## config.mk

```make
export PLATFORM = asap7
export DESIGN_NAME = piso_frame_ctrl
export DESIGN_NICKNAME = d
export VERILOG_FILES = /design/src/rtl/piso_ctrl_pkg.sv /design/src/rtl/piso_gap_timer.sv /design/src/rtl/piso_frame_ctrl.sv
export SDC_FILE = /design/constraint.sdc
export NUM_CORES = 1
export LEC_CHECK = 0
export ABC_CLOCK_PERIOD_IN_PS = 600
export BUFFER_PORTS_ARGS = -buffer_cell BUFx2_ASAP7_75t_R
export CELL_PAD_IN_SITES_DETAIL_PLACEMENT = 0
export CELL_PAD_IN_SITES_GLOBAL_PLACEMENT = 2
export CORE_AREA = 1 1 8.2 8.4
export CORNER = WC
export DETAILED_ROUTE_END_ITERATION = 10
export DIE_AREA = 0 0 9.2 9.4
export PLACE_DENSITY = 0.86
export SETUP_SLACK_MARGIN = 2.0
export SYNTH_ARGS = -nofsm -noshare
export SYNTH_HDL_FRONTEND = slang
export SYNTH_SLANG_ARGS = --single-unit
```

## constraint.sdc

```tcl
# times in ps, capacitances in fF
create_clock -name CLK -period 600 [get_ports CLK]
set_input_delay 90 -clock CLK [delete_from_list [all_inputs] [get_ports CLK]]
set_output_delay 90 -clock CLK [all_outputs]
set_load 2 [all_outputs]
```

## src/rtl/piso_ctrl_pkg.sv

```systemverilog
// Shared definitions for the PISO frame sequencer and the PISO wrapper.
//   state_t     : sequencer states
//   PISO_WIDTH  : default serializer word width
//   min1_clog2  : register width able to hold 0..n-1, never below 1 bit
package piso_ctrl_pkg;

  typedef enum logic [1:0] {
    ST_IDLE  = 2'd0,
    ST_SHIFT = 2'd1,
    ST_GAP   = 2'd2
  } state_t;

  localparam int unsigned PISO_WIDTH = 10;

  // Width for a counter holding 0..n-1; a zero-width counter is not legal.
  function automatic int unsigned min1_clog2(input int unsigned n);
    return (n <= 1) ? 1 : $clog2(n);
  endfunction

endpackage

```

## src/rtl/piso_gap_timer.sv

```systemverilog
// Down-counter for the inter-frame idle gap.
//   clk, rst_n : clock, async active-low reset
//   load       : load load_val (takes priority over dec)
//   load_val   : start value
//   dec        : decrement, holding at zero
//   zero_c     : counter is zero
module piso_gap_timer #(
  parameter int unsigned W = 2
) (
  input  logic         clk,
  input  logic         rst_n,
  input  logic         load,
  input  logic [W-1:0] load_val,
  input  logic         dec,
  output logic         zero_c
);

  logic [W-1:0] g_q;

  always_ff @(posedge clk or negedge rst_n) begin
    if (!rst_n) begin
      g_q <= '0;
    end else if (load) begin
      g_q <= load_val;
    end else if (dec && (g_q != '0)) begin
      g_q <= g_q - W'(1);
    end
  end

  assign zero_c = (g_q == '0);

endmodule

```

## src/rtl/piso_frame_ctrl.sv

```systemverilog
// Sequencer for a parallel-in/serial-out shift register without clock enable.
// Accepts words over valid/ready, drives the PISO LOAD/PI/SI, qualifies the
// serial output with valid/first/last, enforces an idle gap between frames
// and counts completed frames.
//   CLK, ASYNCRESETN     : clock, async active-low reset
//   IN_VALID/IN_DATA     : upstream word, MSB first on the serial line
//   IN_READY             : word accepted this cycle when IN_VALID is also high
//   HALT                 : blocks new loads, running frame completes
//   LOAD, PI, SI         : PISO controls
//   SO_VALID/FIRST/LAST  : PISO output carries a frame bit / its MSB / its LSB
//   BUSY                 : not idle
//   FRAMES               : completed frames, wraps
module piso_frame_ctrl
  import piso_ctrl_pkg::*;
#(
  parameter int unsigned WIDTH = PISO_WIDTH,
  parameter int unsigned GAP   = 0,
  parameter logic        FILL  = 1'b0,
  parameter int unsigned CNT_W = 16
) (
  input  logic             CLK,
  input  logic             ASYNCRESETN,
  input  logic             IN_VALID,
  input  logic [WIDTH-1:0] IN_DATA,
  output logic             IN_READY,
  input  logic             HALT,
  output logic             LOAD,
  output logic [WIDTH-1:0] PI,
  output logic             SI,
  output logic             SO_VALID,
  output logic             SO_FIRST,
  output logic             SO_LAST,
  output logic             BUSY,
  output logic [CNT_W-1:0] FRAMES
);

  localparam int unsigned    IDX_W    = min1_clog2(WIDTH);
  localparam logic [IDX_W-1:0] IDX_LAST = IDX_W'(WIDTH - 1);
  localparam bit             B2B      = (GAP == 0);

  state_t           state_q, state_d;
  logic [IDX_W-1:0] idx_q, idx_d;
  logic [CNT_W-1:0] frames_q, frames_d;
  logic             ready_c;
  logic             load_c;
  logic             last_bit_c;
  logic             gap_zero_c;

  // Gap timer only exists when an idle gap is enforced.
  if (GAP > 0) begin : g_gap
    localparam int unsigned G_W = min1_clog2(GAP + 1);
    piso_gap_timer #(.W(G_W)) u_gap_timer (
      .clk      (CLK),
      .rst_n    (ASYNCRESETN),
      .load     (last_bit_c),
      .load_val (G_W'(GAP - 1)),
      .dec      (state_q == ST_GAP),
      .zero_c   (gap_zero_c)
    );
  end else begin : g_no_gap
    assign gap_zero_c = 1'b1;
  end

  // State, bit index and frame counter.
  always_ff @(posedge CLK or negedge ASYNCRESETN) begin
    if (!ASYNCRESETN) begin
      state_q  <= ST_IDLE;
      idx_q    <= '0;
      frames_q <= '0;
    end else begin
      state_q  <= state_d;
      idx_q    <= idx_d;
      frames_q <= frames_d;
    end
  end

  // Handshake and next-state decode; ready is held low during reset so LOAD
  // cannot fire into the PISO while the block is being reset.
  always_comb begin
    state_d    = state_q;
    idx_d      = idx_q;
    frames_d   = frames_q;
    last_bit_c = (state_q == ST_SHIFT) && (idx_q == IDX_LAST);
    ready_c    = ASYNCRESETN && !HALT &&
                 ((state_q == ST_IDLE) || (last_bit_c && B2B));
    load_c     = IN_VALID && ready_c;

    unique case (state_q)
      ST_IDLE: begin
        if (load_c) begin
          state_d = ST_SHIFT;
          idx_d   = '0;
        end
      end
      ST_SHIFT: begin
        if (!last_bit_c) begin
          idx_d = idx_q + IDX_W'(1);
        end else begin
          frames_d = frames_q + CNT_W'(1);
          idx_d    = '0;
          if (!B2B)        state_d = ST_GAP;
          else if (load_c) state_d = ST_SHIFT;
          else             state_d = ST_IDLE;
        end
      end
      ST_GAP: begin
        if (gap_zero_c) state_d = ST_IDLE;
      end
      default: begin
        state_d = ST_IDLE;
      end
    endcase
  end

  assign IN_READY = ready_c;
  assign LOAD     = load_c;
  assign PI       = IN_DATA;
  assign SI       = FILL;
  assign SO_VALID = (state_q == ST_SHIFT);
  assign SO_FIRST = SO_VALID && (idx_q == '0);
  assign SO_LAST  = last_bit_c;
  assign BUSY     = (state_q != ST_IDLE);
  assign FRAMES   = frames_q;

endmodule

```

==> results of run 1 <==
layer usage:
layer / GRT usage / part of all wire / up-vias
M3: 0.0898 / 0.49 / 49
M5: 0.0154 / 0.045 / 4
M7: 0 / 0 / -
M4: 0.0182 / 0.083 / 27
M2: 0.0882 / 0.37 / 602
M1: - / - / 412
M6: 0.00150 / 0 / 0
cell usage in the layout, fill, tap and decap left out, types with 2 or more instances in the layout:
cell type     n
BUFx2        29
INVx1        25
DFFASRHQNx1  21
TIEHIx1      21
OR3x1         9
XNOR2x2       9
OAI21x1       7
OR4x1         7
AND2x2        6
XNOR2x1       4
OR2x2         2
AND4x1        2
OR5x1         2
area by class of cell:
cell class,count,share of cell area
clock buffers,4,0.0143
inverters,25,0.0537
multi-input cells,57,0.327
flip-flops and latches,21,0.391
well taps,54,0.0773
tie cells,22,0.0472
repair buffers,25,0.0895
flip-flops by register name, summed over array words and instances (netlist names):
name / flops
idx_q: 4
FRAMES: 16
state_q: 1
path summary, 6_finish.rpt:
kind | end | slack [ps] | cells after the start
max in group asynchronous | FRAMES[10] | 523 | 1
max reg2reg | FRAMES[8] | 179 | 4
min | idx_q[3] | 36 | 1
min reg2reg | FRAMES[15] | 114 | 2
max | LOAD | 123 | 4
min in group CLK | state_q[0] | 73 | 3
worst register-to-register path: cells and delay by family, from the launching register on:
family        cells  stage delay, ps
xor+xnor          1              46
simple gates      3             226
flops             1             123
logic make-up after synthesis:
kind of cell    after synthesis
compound gates               11
xor+xnor                     13
buf+inv                      40
flops                        21
other cells                   2
simple gates                 33
metrics by stage:
step                      std cells  setup WS, ps
after floorplan                 140           207
after global placement          204           190
after detailed placement        204           184
after CTS                       208           121
after global routing            208           110
final                           208           123
power groups by stage:
stage | combinational (W) | sequential, W | clock [W]
after floorplan | 0.0000313 | 0.0000360 | 0
after global placement | 0.0000329 | 0.0000382 | 0
after detailed placement | 0.0000331 | 0.0000387 | 0
after CTS | 0.0000332 | 0.0000380 | 0.0000151
after global routing | 0.0000349 | 0.0000385 | 0.0000158
final | 0.0000330 | 0.0000379 | 0.0000148
==> results.md, run 1 <==
- Vias: 1094
- Leakage: 208 nW
- Vias in the first global route: 1106
- Period utilisation layout: 0.795
- Final TNS setup: 0 ps
- Area contributors post-synth: DFFASRHQNx1 47%, XNOR2x2 8.5%, INVx1 6.4%
- Placed instance area: 20.1 um^2
- Die area: 86.5 um^2
- CP Max Fanout: 6
- Num ports: 47
- Status: finished, final reports clean
- Reg-to-Reg Start: FRAMES[1]
- Worst-path clk slew: 55 ps
- CP startpoint kind: flip-flop
- Maximum vdd drop: 0.797 mV
- HPWL after DPL: 233 um
- Setup bufs post-CTS: 0
- Max-cap viol count: 0
- Total chip power: 0.0000857 W
- Worst hold path class: primary input to asynchronous set/reset pin
- Top-count cell post-synth: INVx1
- Final WL: ~290 um
- Remaining DRCs: 0
- Clk_skew: 6.68 ps
- Count of mapped cells out of synthesis: 120
- Largest stage delay, worst path: 132 ps
- Critical Path RT: 510 ps
- I/O Buffers: 25
- M3 wire len: approximately 140 um
- Sequential cell area: roughly 8 um^2
- Area of the multi-input gates: 6.66 um^2
- Synthesized area: 17.0 um^2
- Gr usage total: 0.0436
- H-tree levels: 1
- Hold_buf cts: 0
- Crit-path cells: OR2x2 > OAI21x1 > AND4x1 > BUFx2
- Worst-Margin Slew: 159 ps
- Via-per-instance ratio: 5.26
- Fin nets: approximately 170
- Core Box Area: 52.0 um^2
- Kind of critical path: flip-flop to output port
- Setup crit end kind: output port
- Fin util: 0.392
- Critical Path AT: approximately 390 ps
- First-pass GRT wire length: 493 um
- Hold slack: 35.7 ps
- Clock Power Share: 0.173
- Largest net degree at the start of global routing: 25
- Area delta synth->final: 20.0%
- Initial DRT Pass Iterations: 2
- Share of cells above drive strength 1: 0.318
- ANT nets after route: 0
- Post-synthesis compound-gate area fraction: 0.0808
- Adder-Cell Fraction of Synth Area: 0
- Synth top cells by count: 25 x INVx1, 21 x DFFASRHQNx1, 14 x BUFx2
- Power density over the cells: 4210 nW/um^2
- M4 routed WL: between 20 and 25 um
- Slew Limit Fails: 0
- Syn avg cell area: 0.141 um^2
- Post-DR wirelength/cell: 1.39 um
- Initial DRC count: 24
- Final non-filler cell area: roughly 20 um^2
- Minimum clock period: 477 ps
- Clk sink count: 21
- Global route overflow: 0
- Post-synth top area cell: DFFASRHQNx1
- Max Fclk: between 2000 and 2500 MHz
- Flops & latches, synth: 21
- Initial Utilization: 0.327
- M2 wire length: 108 um
- FFs w/ async S/R, synth: 1.00
- XOR/XNOR Fraction of Synth Area: 0.126
- Switching share of power: 0.389
- Post-cts sizing count: 0
- # fillers: 284
- Slowest CP cell: DFFASRHQNx1
- Post-synthesis sequential area ratio: 0.469
- Top-area cell type share of the netlist area: 0.469
- Final Hold Violating Endpoints: 0
- CTS tree: done
- Die Ht: 9.40 um
- Synth cell types: 24
- Clock Path Buffers: 2
- Int Power: about 0.000052 W
- Die Wd: 9.20 um
- Primary FF master, synth: DFFASRHQNx1
- Root Driver: BUFx2
- RD Place Congestion: 0.497
- Syn. warnings: 1
- Largest family of logic cells by synthesized area: simple AND/OR/NAND/NOR gates
- Worst Path Buf+Inv: 1
- # setup viols final: 0
- CP startpoint: idx_q[0]
- Diodes inserted: 0
- Std cell rows: 27
- Register share of total power: 0.443
- Worst-skew pair later-pin latency: 69 ps
- P_sw: 0.0000334 W
- Comb pwr share: 0.385
- Num CTS Buffers: 3
- Worst slew margin: 0.503
- RSZ-0062 raised after global routing: no
- Simple-Gate Fraction of Synth Area: 0.186
- Family with the most delay on the worst path: flip-flops
(Power assumes the default switching activity.)
==> inputs of run 2 (changes only) <==
Settings changed: ABC_CLOCK_PERIOD_IN_PS 600 to 468, CORE_AREA 1 1 8.2 8.4 to 1 1 8.5 8.7, DIE_AREA 0 0 9.2 9.4 to 0 0 9.5 9.7, PLACE_DENSITY 0.86 to 0.8.
Clock period 600 ps to 468 ps, I/O delays scaled along.
==> run 2 against run 1 <==
  * Routed wire length up 9.0%
  * Critical path depth unchanged
  * Global-route usage barely moved
  * Register-to-register slack got worse by 130 ps
  * Clock skew decreased by 2.2 ps
  * Sequential power rose by 18%
  * Hold slack lost 24 ps
  * Sequential cell count unchanged
  * Largest power group is now combinational logic
  * Clock power rose by 31%
  * Combinational power rose by 49%
  * Cell count up 4.3%
  * Worst setup slack worse by 95 ps
==> results.md, run 2 (synthesis results as in run 1) <==
- Hold_buf cts: 1 (was 0)
- Slew Limit Fails: 0 (unchanged)
- CTS tree: done (unchanged)
- Crit-path cells: NAND2x1 > OAI21x1 > AND4x1 > BUFx2 (was OR2x2 > OAI21x1 > AND4x1 > BUFx2)
- Clk_skew: 4.44 ps (was 6.68 ps)
- Initial DRC count: 18 (was 24)
- Largest net degree at the start of global routing: 17 (was 25)
- Setup bufs post-CTS: 0 (unchanged)
- Minimum clock period: 440 ps
- Root Driver: BUFx2 (unchanged)
- Max Fclk: between 2000 and 2500 MHz
- Via-per-instance ratio: 5.32 (was 5.26)
- M4 routed WL: 25 um (was 24 um)
- HPWL after DPL: 253 um (was 233 um)
- Final WL: 315 um (was 289 um)
- # setup viols final: 0 (unchanged)
- Post-cts sizing count: 0 (unchanged)
- Share of cells above drive strength 1: 0.348 (was 0.318)
- Worst slew margin: 0.584 (was 0.503)
- Worst-Margin Slew: 133 ps (was 159 ps)
- Setup crit end kind: output port (unchanged)
- Sequential cell area: 7.96 um^2 (unchanged)
- M3 wire len: 149 um (was 142 um)
- Leakage: 216 nW (was 208 nW)
- RSZ-0062 raised after global routing: no (unchanged)
- Max-cap viol count: 0 (unchanged)
- Global route overflow: 0 (unchanged)
- Fin cells: 217 (was 208)
- Initial DRT Pass Iterations: 2 (unchanged)
- Period utilisation layout: 0.940
- Final TNS setup: 0 ps (unchanged)
- Worst-skew pair later-pin latency: 69 ps (about the same)
- First-pass GRT wire length: 508 um (was 493 um)
- Diodes inserted: 0 (unchanged)
- Std cell rows: 28 (was 27)
- Vias in the first global route: 1075 (was 1106)
- CP Max Fanout: 5 (was 6)
- Die area: 92.2 um^2 (was 86.5 um^2)
- Maximum vdd drop: 1.54 mV (was 0.797 mV)
- Fin nets: 176 (was 169)
- Area delta synth->final: 23.4% (was 20.0%)
- Critical Path AT: 370 ps (was 387 ps)
- Die Ht: 9.70 um (was 9.40 um)
- Clock Path Buffers: 2 (unchanged)
- Worst-path clk slew: 54 ps (was 55 ps)
- Die Wd: 9.50 um (was 9.20 um)
- Power density over the cells: 5420 nW/um^2 (was 4210 nW/um^2)
- Num CTS Buffers: 3 (unchanged)
- Kind of critical path: flip-flop to output port (unchanged)
- H-tree levels: 1 (unchanged)
- Clk sink count: 21 (unchanged)
- CP startpoint kind: flip-flop (unchanged)
- Final Hold Violating Endpoints: 0 (unchanged)
- Area of the multi-input gates: 6.66 um^2 (unchanged)
- Leading cell types in the layout, fill and taps excluded: 36 x BUFx2, 25 x INVx1, 21 x DFFASRHQNx1, 21 x TIEHIx1 (was 29 x BUFx2, 25 x INVx1, 21 x DFFASRHQNx1, 21 x TIEHIx1)
- Largest stage delay, worst path: 126 ps (was 132 ps)
- Initial Utilization: 0.301 (was 0.327)
- I/O Buffers: 25 (unchanged)
- Slowest CP cell: DFFASRHQNx1 (unchanged)
- Post-DR wirelength/cell: 1.45 um (was 1.39 um)
- Num ports: 47 (unchanged)
- Max FFs per register: 16 (unchanged)
- Most common cell after layout, fill and taps aside: BUFx2 (unchanged)
- Gr usage total: 0.0435 (was 0.0436)
- Remaining DRCs: 0 (unchanged)
- Placed instance area: 20.6 um^2 (was 20.1 um^2)
- RD Place Congestion: 0.485 (was 0.497)
- Status: finished, final reports clean (unchanged)
- Cells after DPL: 212 (was 204)
- ANT nets after route: 0 (unchanged)
- Final non-filler cell area: 20.9 um^2 (was 20.4 um^2)
- M2 wire length: 118 um (was 108 um)
- Top Metal Used: M5
- Core Box Area: 56.3 um^2 (was 52.0 um^2)
- # fillers: 294 (was 284)
- Worst Path Buf+Inv: 1 (unchanged)
- Family with the most delay on the worst path: flip-flops (unchanged)
- Critical Path RT: 398 ps (was 510 ps)
- Worst hold path class: primary input to asynchronous set/reset pin (unchanged)
- Vias: 1154 (was 1094)
==> run 2: final cells by class <==
class | count | area share
clock buffer | 4 | 0.0139
inverter | 25 | 0.0522
timing repair buffer | 32 | 0.111
multi-input combinational | 57 | 0.318
sequential | 21 | 0.380
tie | 22 | 0.0460
tap | 56 | 0.0780
==> run 2: path summary, 6_finish.rpt <==
check | endpoint | depth (start not counted) | from | slack, ps
min in group CLK | state_q[0] | 3 | IN_VALID | 53
max in group asynchronous | FRAMES[2] | 3 | ASYNCRESETN | 345
setup reg to reg | FRAMES[13] | 4 | FRAMES[0] | 52
hold reg to reg | FRAMES[15] | 2 | FRAMES[15] | 113
setup / recovery | LOAD | 4 | idx_q[2] | 28
hold / removal | state_q[0] | 2 | ASYNCRESETN | 12
==> run 2: per-stage QoR <==
stage	utilization	power (W)	setup slack (ps)	hold WS (ps)
global route	0.372	0.000118	14.7	9.59
floorplan	-	0.0000863	75.5	42.0
global placement	0.365	0.0000940	59.3	74.5
CTS	0.372	0.000114	27.0	10.4
finish	0.372	0.000113	28.0	11.6
detailed placement	0.365	0.0000951	53.2	75.5
==> run 2: power breakdown <==
| group | leakage (nW) | total [W] | internal, W | switching, W |
|---|---|---|---|---|
| combinational | 171 | 0.0000492 | 0.0000238 | 0.0000252 |
| sequential | 41.4 | 0.0000449 | 0.0000385 | 0.00000634 |
| clock | 3.77 | 0.0000194 | 0.00000679 | 0.0000126 |
| total | 216 | 0.000113 | 0.0000690 | 0.0000442 |
==> run 2: layer usage <==
layer  up-vias  GRT usage
M1         425          -
M2         635     0.0917
M3          63     0.0814
M4          31     0.0131
M5           0     0.0283
M6           0          0
M7           -          0
==> inputs of run 3 (changes only) <==
Settings changed: ABC_CLOCK_PERIOD_IN_PS 468 to 400, CORE_AREA 1 1 8.5 8.7 to 1 1 8.9 9.1, DIE_AREA 0 0 9.5 9.7 to 0 0 9.9 10.1, PLACE_DENSITY 0.8 to 0.77, SYNTH_HIERARCHICAL from default to 1, SYNTH_MINIMUM_KEEP_SIZE from default to 0.
Clock period 468 ps to 400 ps, I/O delays scaled along.
==> run 3 against run 2 <==
  * The run now ends with setup timing unresolved
  * Largest cell class unchanged
  * Total power grew 29%
  * Die area grew 8.5%
  * Sequential cell count is the same
  * Critical endpoint unchanged
  * Register-to-register slack lost 54 ps
==> results.md, run 3 <==
- Final TNS setup: -4.05 ps (was 0 ps)
- Top-area cell type share of the netlist area: 0.469 (unchanged)
- Area contributors post-synth: DFFASRHQNx1 47%, XNOR2x2 8.5%, INVx1 6.4% (unchanged)
- Worst-path clk slew: 55 ps (was 54 ps)
- Post-synth top area cell: DFFASRHQNx1 (unchanged)
- Leading cell types in the layout, fill and taps excluded: 41 x BUFx2, 24 x INVx1, 21 x DFFASRHQNx1, 21 x TIEHIx1, 9 x XNOR2x2 (was 36 x BUFx2, 25 x INVx1, 21 x DFFASRHQNx1, 21 x TIEHIx1)
- Worst hold path class: primary input to asynchronous set/reset pin (unchanged)
- Max-cap viol count: 0 (unchanged)
- Share of cells above drive strength 1: 0.405 (was 0.348)
- Synth top cells by count: 25 x INVx1, 21 x DFFASRHQNx1, 14 x BUFx2 (unchanged)
- Slew Limit Fails: 0 (unchanged)
- Post-DR wirelength/cell: 1.39 um (was 1.45 um)
- GR Layer Usage M4: 0.0288 (was 0.0131)
- H-tree levels: 1 (unchanged)
- Num ports: 47 (unchanged)
- ANT nets after route: 0 (unchanged)
- Vias: 1180 (was 1154)
- Via-per-instance ratio: 5.11 (was 5.32)
- Std cell rows: 29 (was 28)
- Fin cells: 231 (was 217)
- Vias in the first global route: 1106 (was 1075)
- Clock Path Buffers: 2 (unchanged)
- Worst-Margin Slew: 140 ps (was 133 ps)
- HPWL after DPL: 265 um (was 253 um)
- Gr usage total: 0.0411 (was 0.0435)
- First-pass GRT wire length: 519 um (was 508 um)
- Synth cell types: 24 (unchanged)
- Initial Utilization: 0.277 (was 0.301)
- Period utilisation layout: 1.01
- Worst slew margin: 0.561 (was 0.584)
- Kind of critical path: flip-flop to output port (unchanged)
- Setup crit end kind: output port (unchanged)
- Failing checks: setup timing
- Die area: 100 um^2 (was 92.2 um^2)
- Status: finished, violations left (was finished, final reports clean)
- GR Util M2: 0.0844 (was 0.0917)
- FF-to-FF End: FRAMES[13] (unchanged)
- M2 wire length: 118 um (unchanged)
- Critical Path RT: 340 ps (was 398 ps)
- Initial DRC count: 13 (was 18)
- CTS tree: done (unchanged)
- Final WL: 322 um (was 315 um)
- Root Driver: BUFx2 (unchanged)
- Worst-skew pair later-pin latency: 69 ps (about the same)
- Initial DRT Pass Iterations: 2 (unchanged)
- Remaining DRCs: 0 (unchanged)
- Final Hold Violating Endpoints: 0 (unchanged)
- Max FFs per register: 16 (unchanged)
- Num CTS Buffers: 3 (unchanged)
- # setup viols final: 2 (was 0)
- Largest net degree at the start of global routing: 22 (was 17)
- M3 wire len: 148 um (was 149 um)
- RSZ-0062 raised after global routing: yes (was no)
- Diodes inserted: 0 (unchanged)
- Worst R2R Setup Slack: -2 ps (was 52 ps)
- Primary FF master, synth: DFFASRHQNx1 (unchanged)
- Critical Path AT: 342 ps (was 370 ps)
- GRT Max-Usage Layer: M2 (unchanged)
- Die Wd: 9.90 um (was 9.50 um)
- Final worst slack: -2.12 ps (was 28.0 ps)
- Syn avg cell area: 0.141 um^2 (unchanged)
- Maximum vdd drop: 1.63 mV (was 1.54 mV)
- Worst reg2reg path depth: 5 (was 4)
- Power density over the cells: 6650 nW/um^2 (was 5420 nW/um^2)
- Cells after DPL: 220 (was 212)
- Most common cell after layout, fill and taps aside: BUFx2 (unchanged)
- Hold slack: 35.4 ps (was 11.6 ps)
- Post-synthesis sequential area ratio: 0.469 (unchanged)
- Syn. warnings: 32 (was 1)
- Area delta synth->final: 30.2% (was 23.4%)
- M4 routed WL: 39 um (was 25 um)
- Max Fclk: 2490 MHz
- RD Place Congestion: 0.555 (was 0.485)
- Top-count cell post-synth: INVx1 (unchanged)
- CP startpoint kind: flip-flop (unchanged)
- Reg-to-Reg Start: state_q[0] (was FRAMES[0])
- Leakage: 239 nW (was 216 nW)
- Synthesized area: 17.0 um^2 (unchanged)
- Core Box Area: 61.3 um^2 (was 56.3 um^2)
- FFs w/ async S/R, synth: 1.00 (unchanged)
- Minimum clock period: 402 ps
- Clk sink count: 21 (unchanged)
- I/O Buffers: 25 (unchanged)
- Fin nets: 188 (was 176)
- Global route overflow: 0 (unchanged)
- Die Ht: 10.1 um (was 9.70 um)
- Count of mapped cells out of synthesis: 120 (unchanged)
- CP Max Fanout: 4 (was 5)
- Flops & latches, synth: 21 (unchanged)
- Clk_skew: 5.09 ps (was 4.44 ps)
- M3 Resource Use GR: 0.0759 (was 0.0814)
run 3: cell counts after synthesis:
Identical to the previous run, type by type.
run 3: how the worst max path moves through the flow:
stage                       to  slack (ps)  depth (start not counted)       from
finish                    LOAD          -2                          4   idx_q[0]
global route              LOAD         -21                          4   idx_q[0]
CTS                       LOAD          -8                          4   idx_q[0]
detailed placement  FRAMES[13]          17                          4  FRAMES[2]
global placement    FRAMES[13]          24                          4  FRAMES[2]
floorplan           FRAMES[13]           7                          4  FRAMES[7]
run 3: metrics by stage:
step,instance area (um^2),util,power [W],setup WS (ps)
after floorplan,17.8,-,0.000101,7.49
after global routing,22.1,0.360,0.000154,-20.5
final,22.1,0.360,0.000147,-2.12
after detailed placement,21.1,0.344,0.000115,17.4
after CTS,21.9,0.357,0.000145,-8.13
after global placement,21.1,0.344,0.000114,23.9
run 3: cells by family after synthesis:
group,Yosys count,synth area share
compound gates,11,0.0808
xor+xnor,13,0.126
buf+inv,40,0.133
flops,21,0.469
other cells,2,0.00515
simple gates,33,0.186
run 3: final cells by class:
| cell class | instances | area, um^2 |
|---|---|---|
| clock buffer | 4 | 0.292 |
| fill | 330 | 39.2 |
| inverter | 25 | 1.14 |
| multi-input combinational | 57 | 6.74 |
| sequential | 21 | 7.96 |
| tap | 58 | 1.69 |
| tie | 22 | 0.962 |
| timing repair buffer | 44 | 3.31 |
run 3: layer usage:
metal,vias up,part of all wire
M1,448,-
M2,644,0.37
M3,60,0.46
M4,24,0.12
M5,4,0.047
M6,0,0
M7,-,0
run 3: power by group:
group | leakage (nW) | switching [W] | internal, W
Sequential | 41.4 | 0.00000448 | 0.0000450
Clock | 3.77 | 0.0000144 | 0.00000794
Combinational | 193 | 0.0000359 | 0.0000389
Total | 239 | 0.0000548 | 0.0000918
run 3: repair_timing:
item | in CTS | in global routing
pin swaps | 5 | 5
gates resized for setup | 9 | 3
hold buffers | 0 | 0
setup buffers | 5 | 2
endpoints found under the setup margin | 4 | 12
run 3: critical path, cell delays in order, from the launching register on:
cell and delay (ps):
DFFASRHQNx1 105, OR2x2 47, OAI21x1 30, AND4x1 57, BUFx3 33
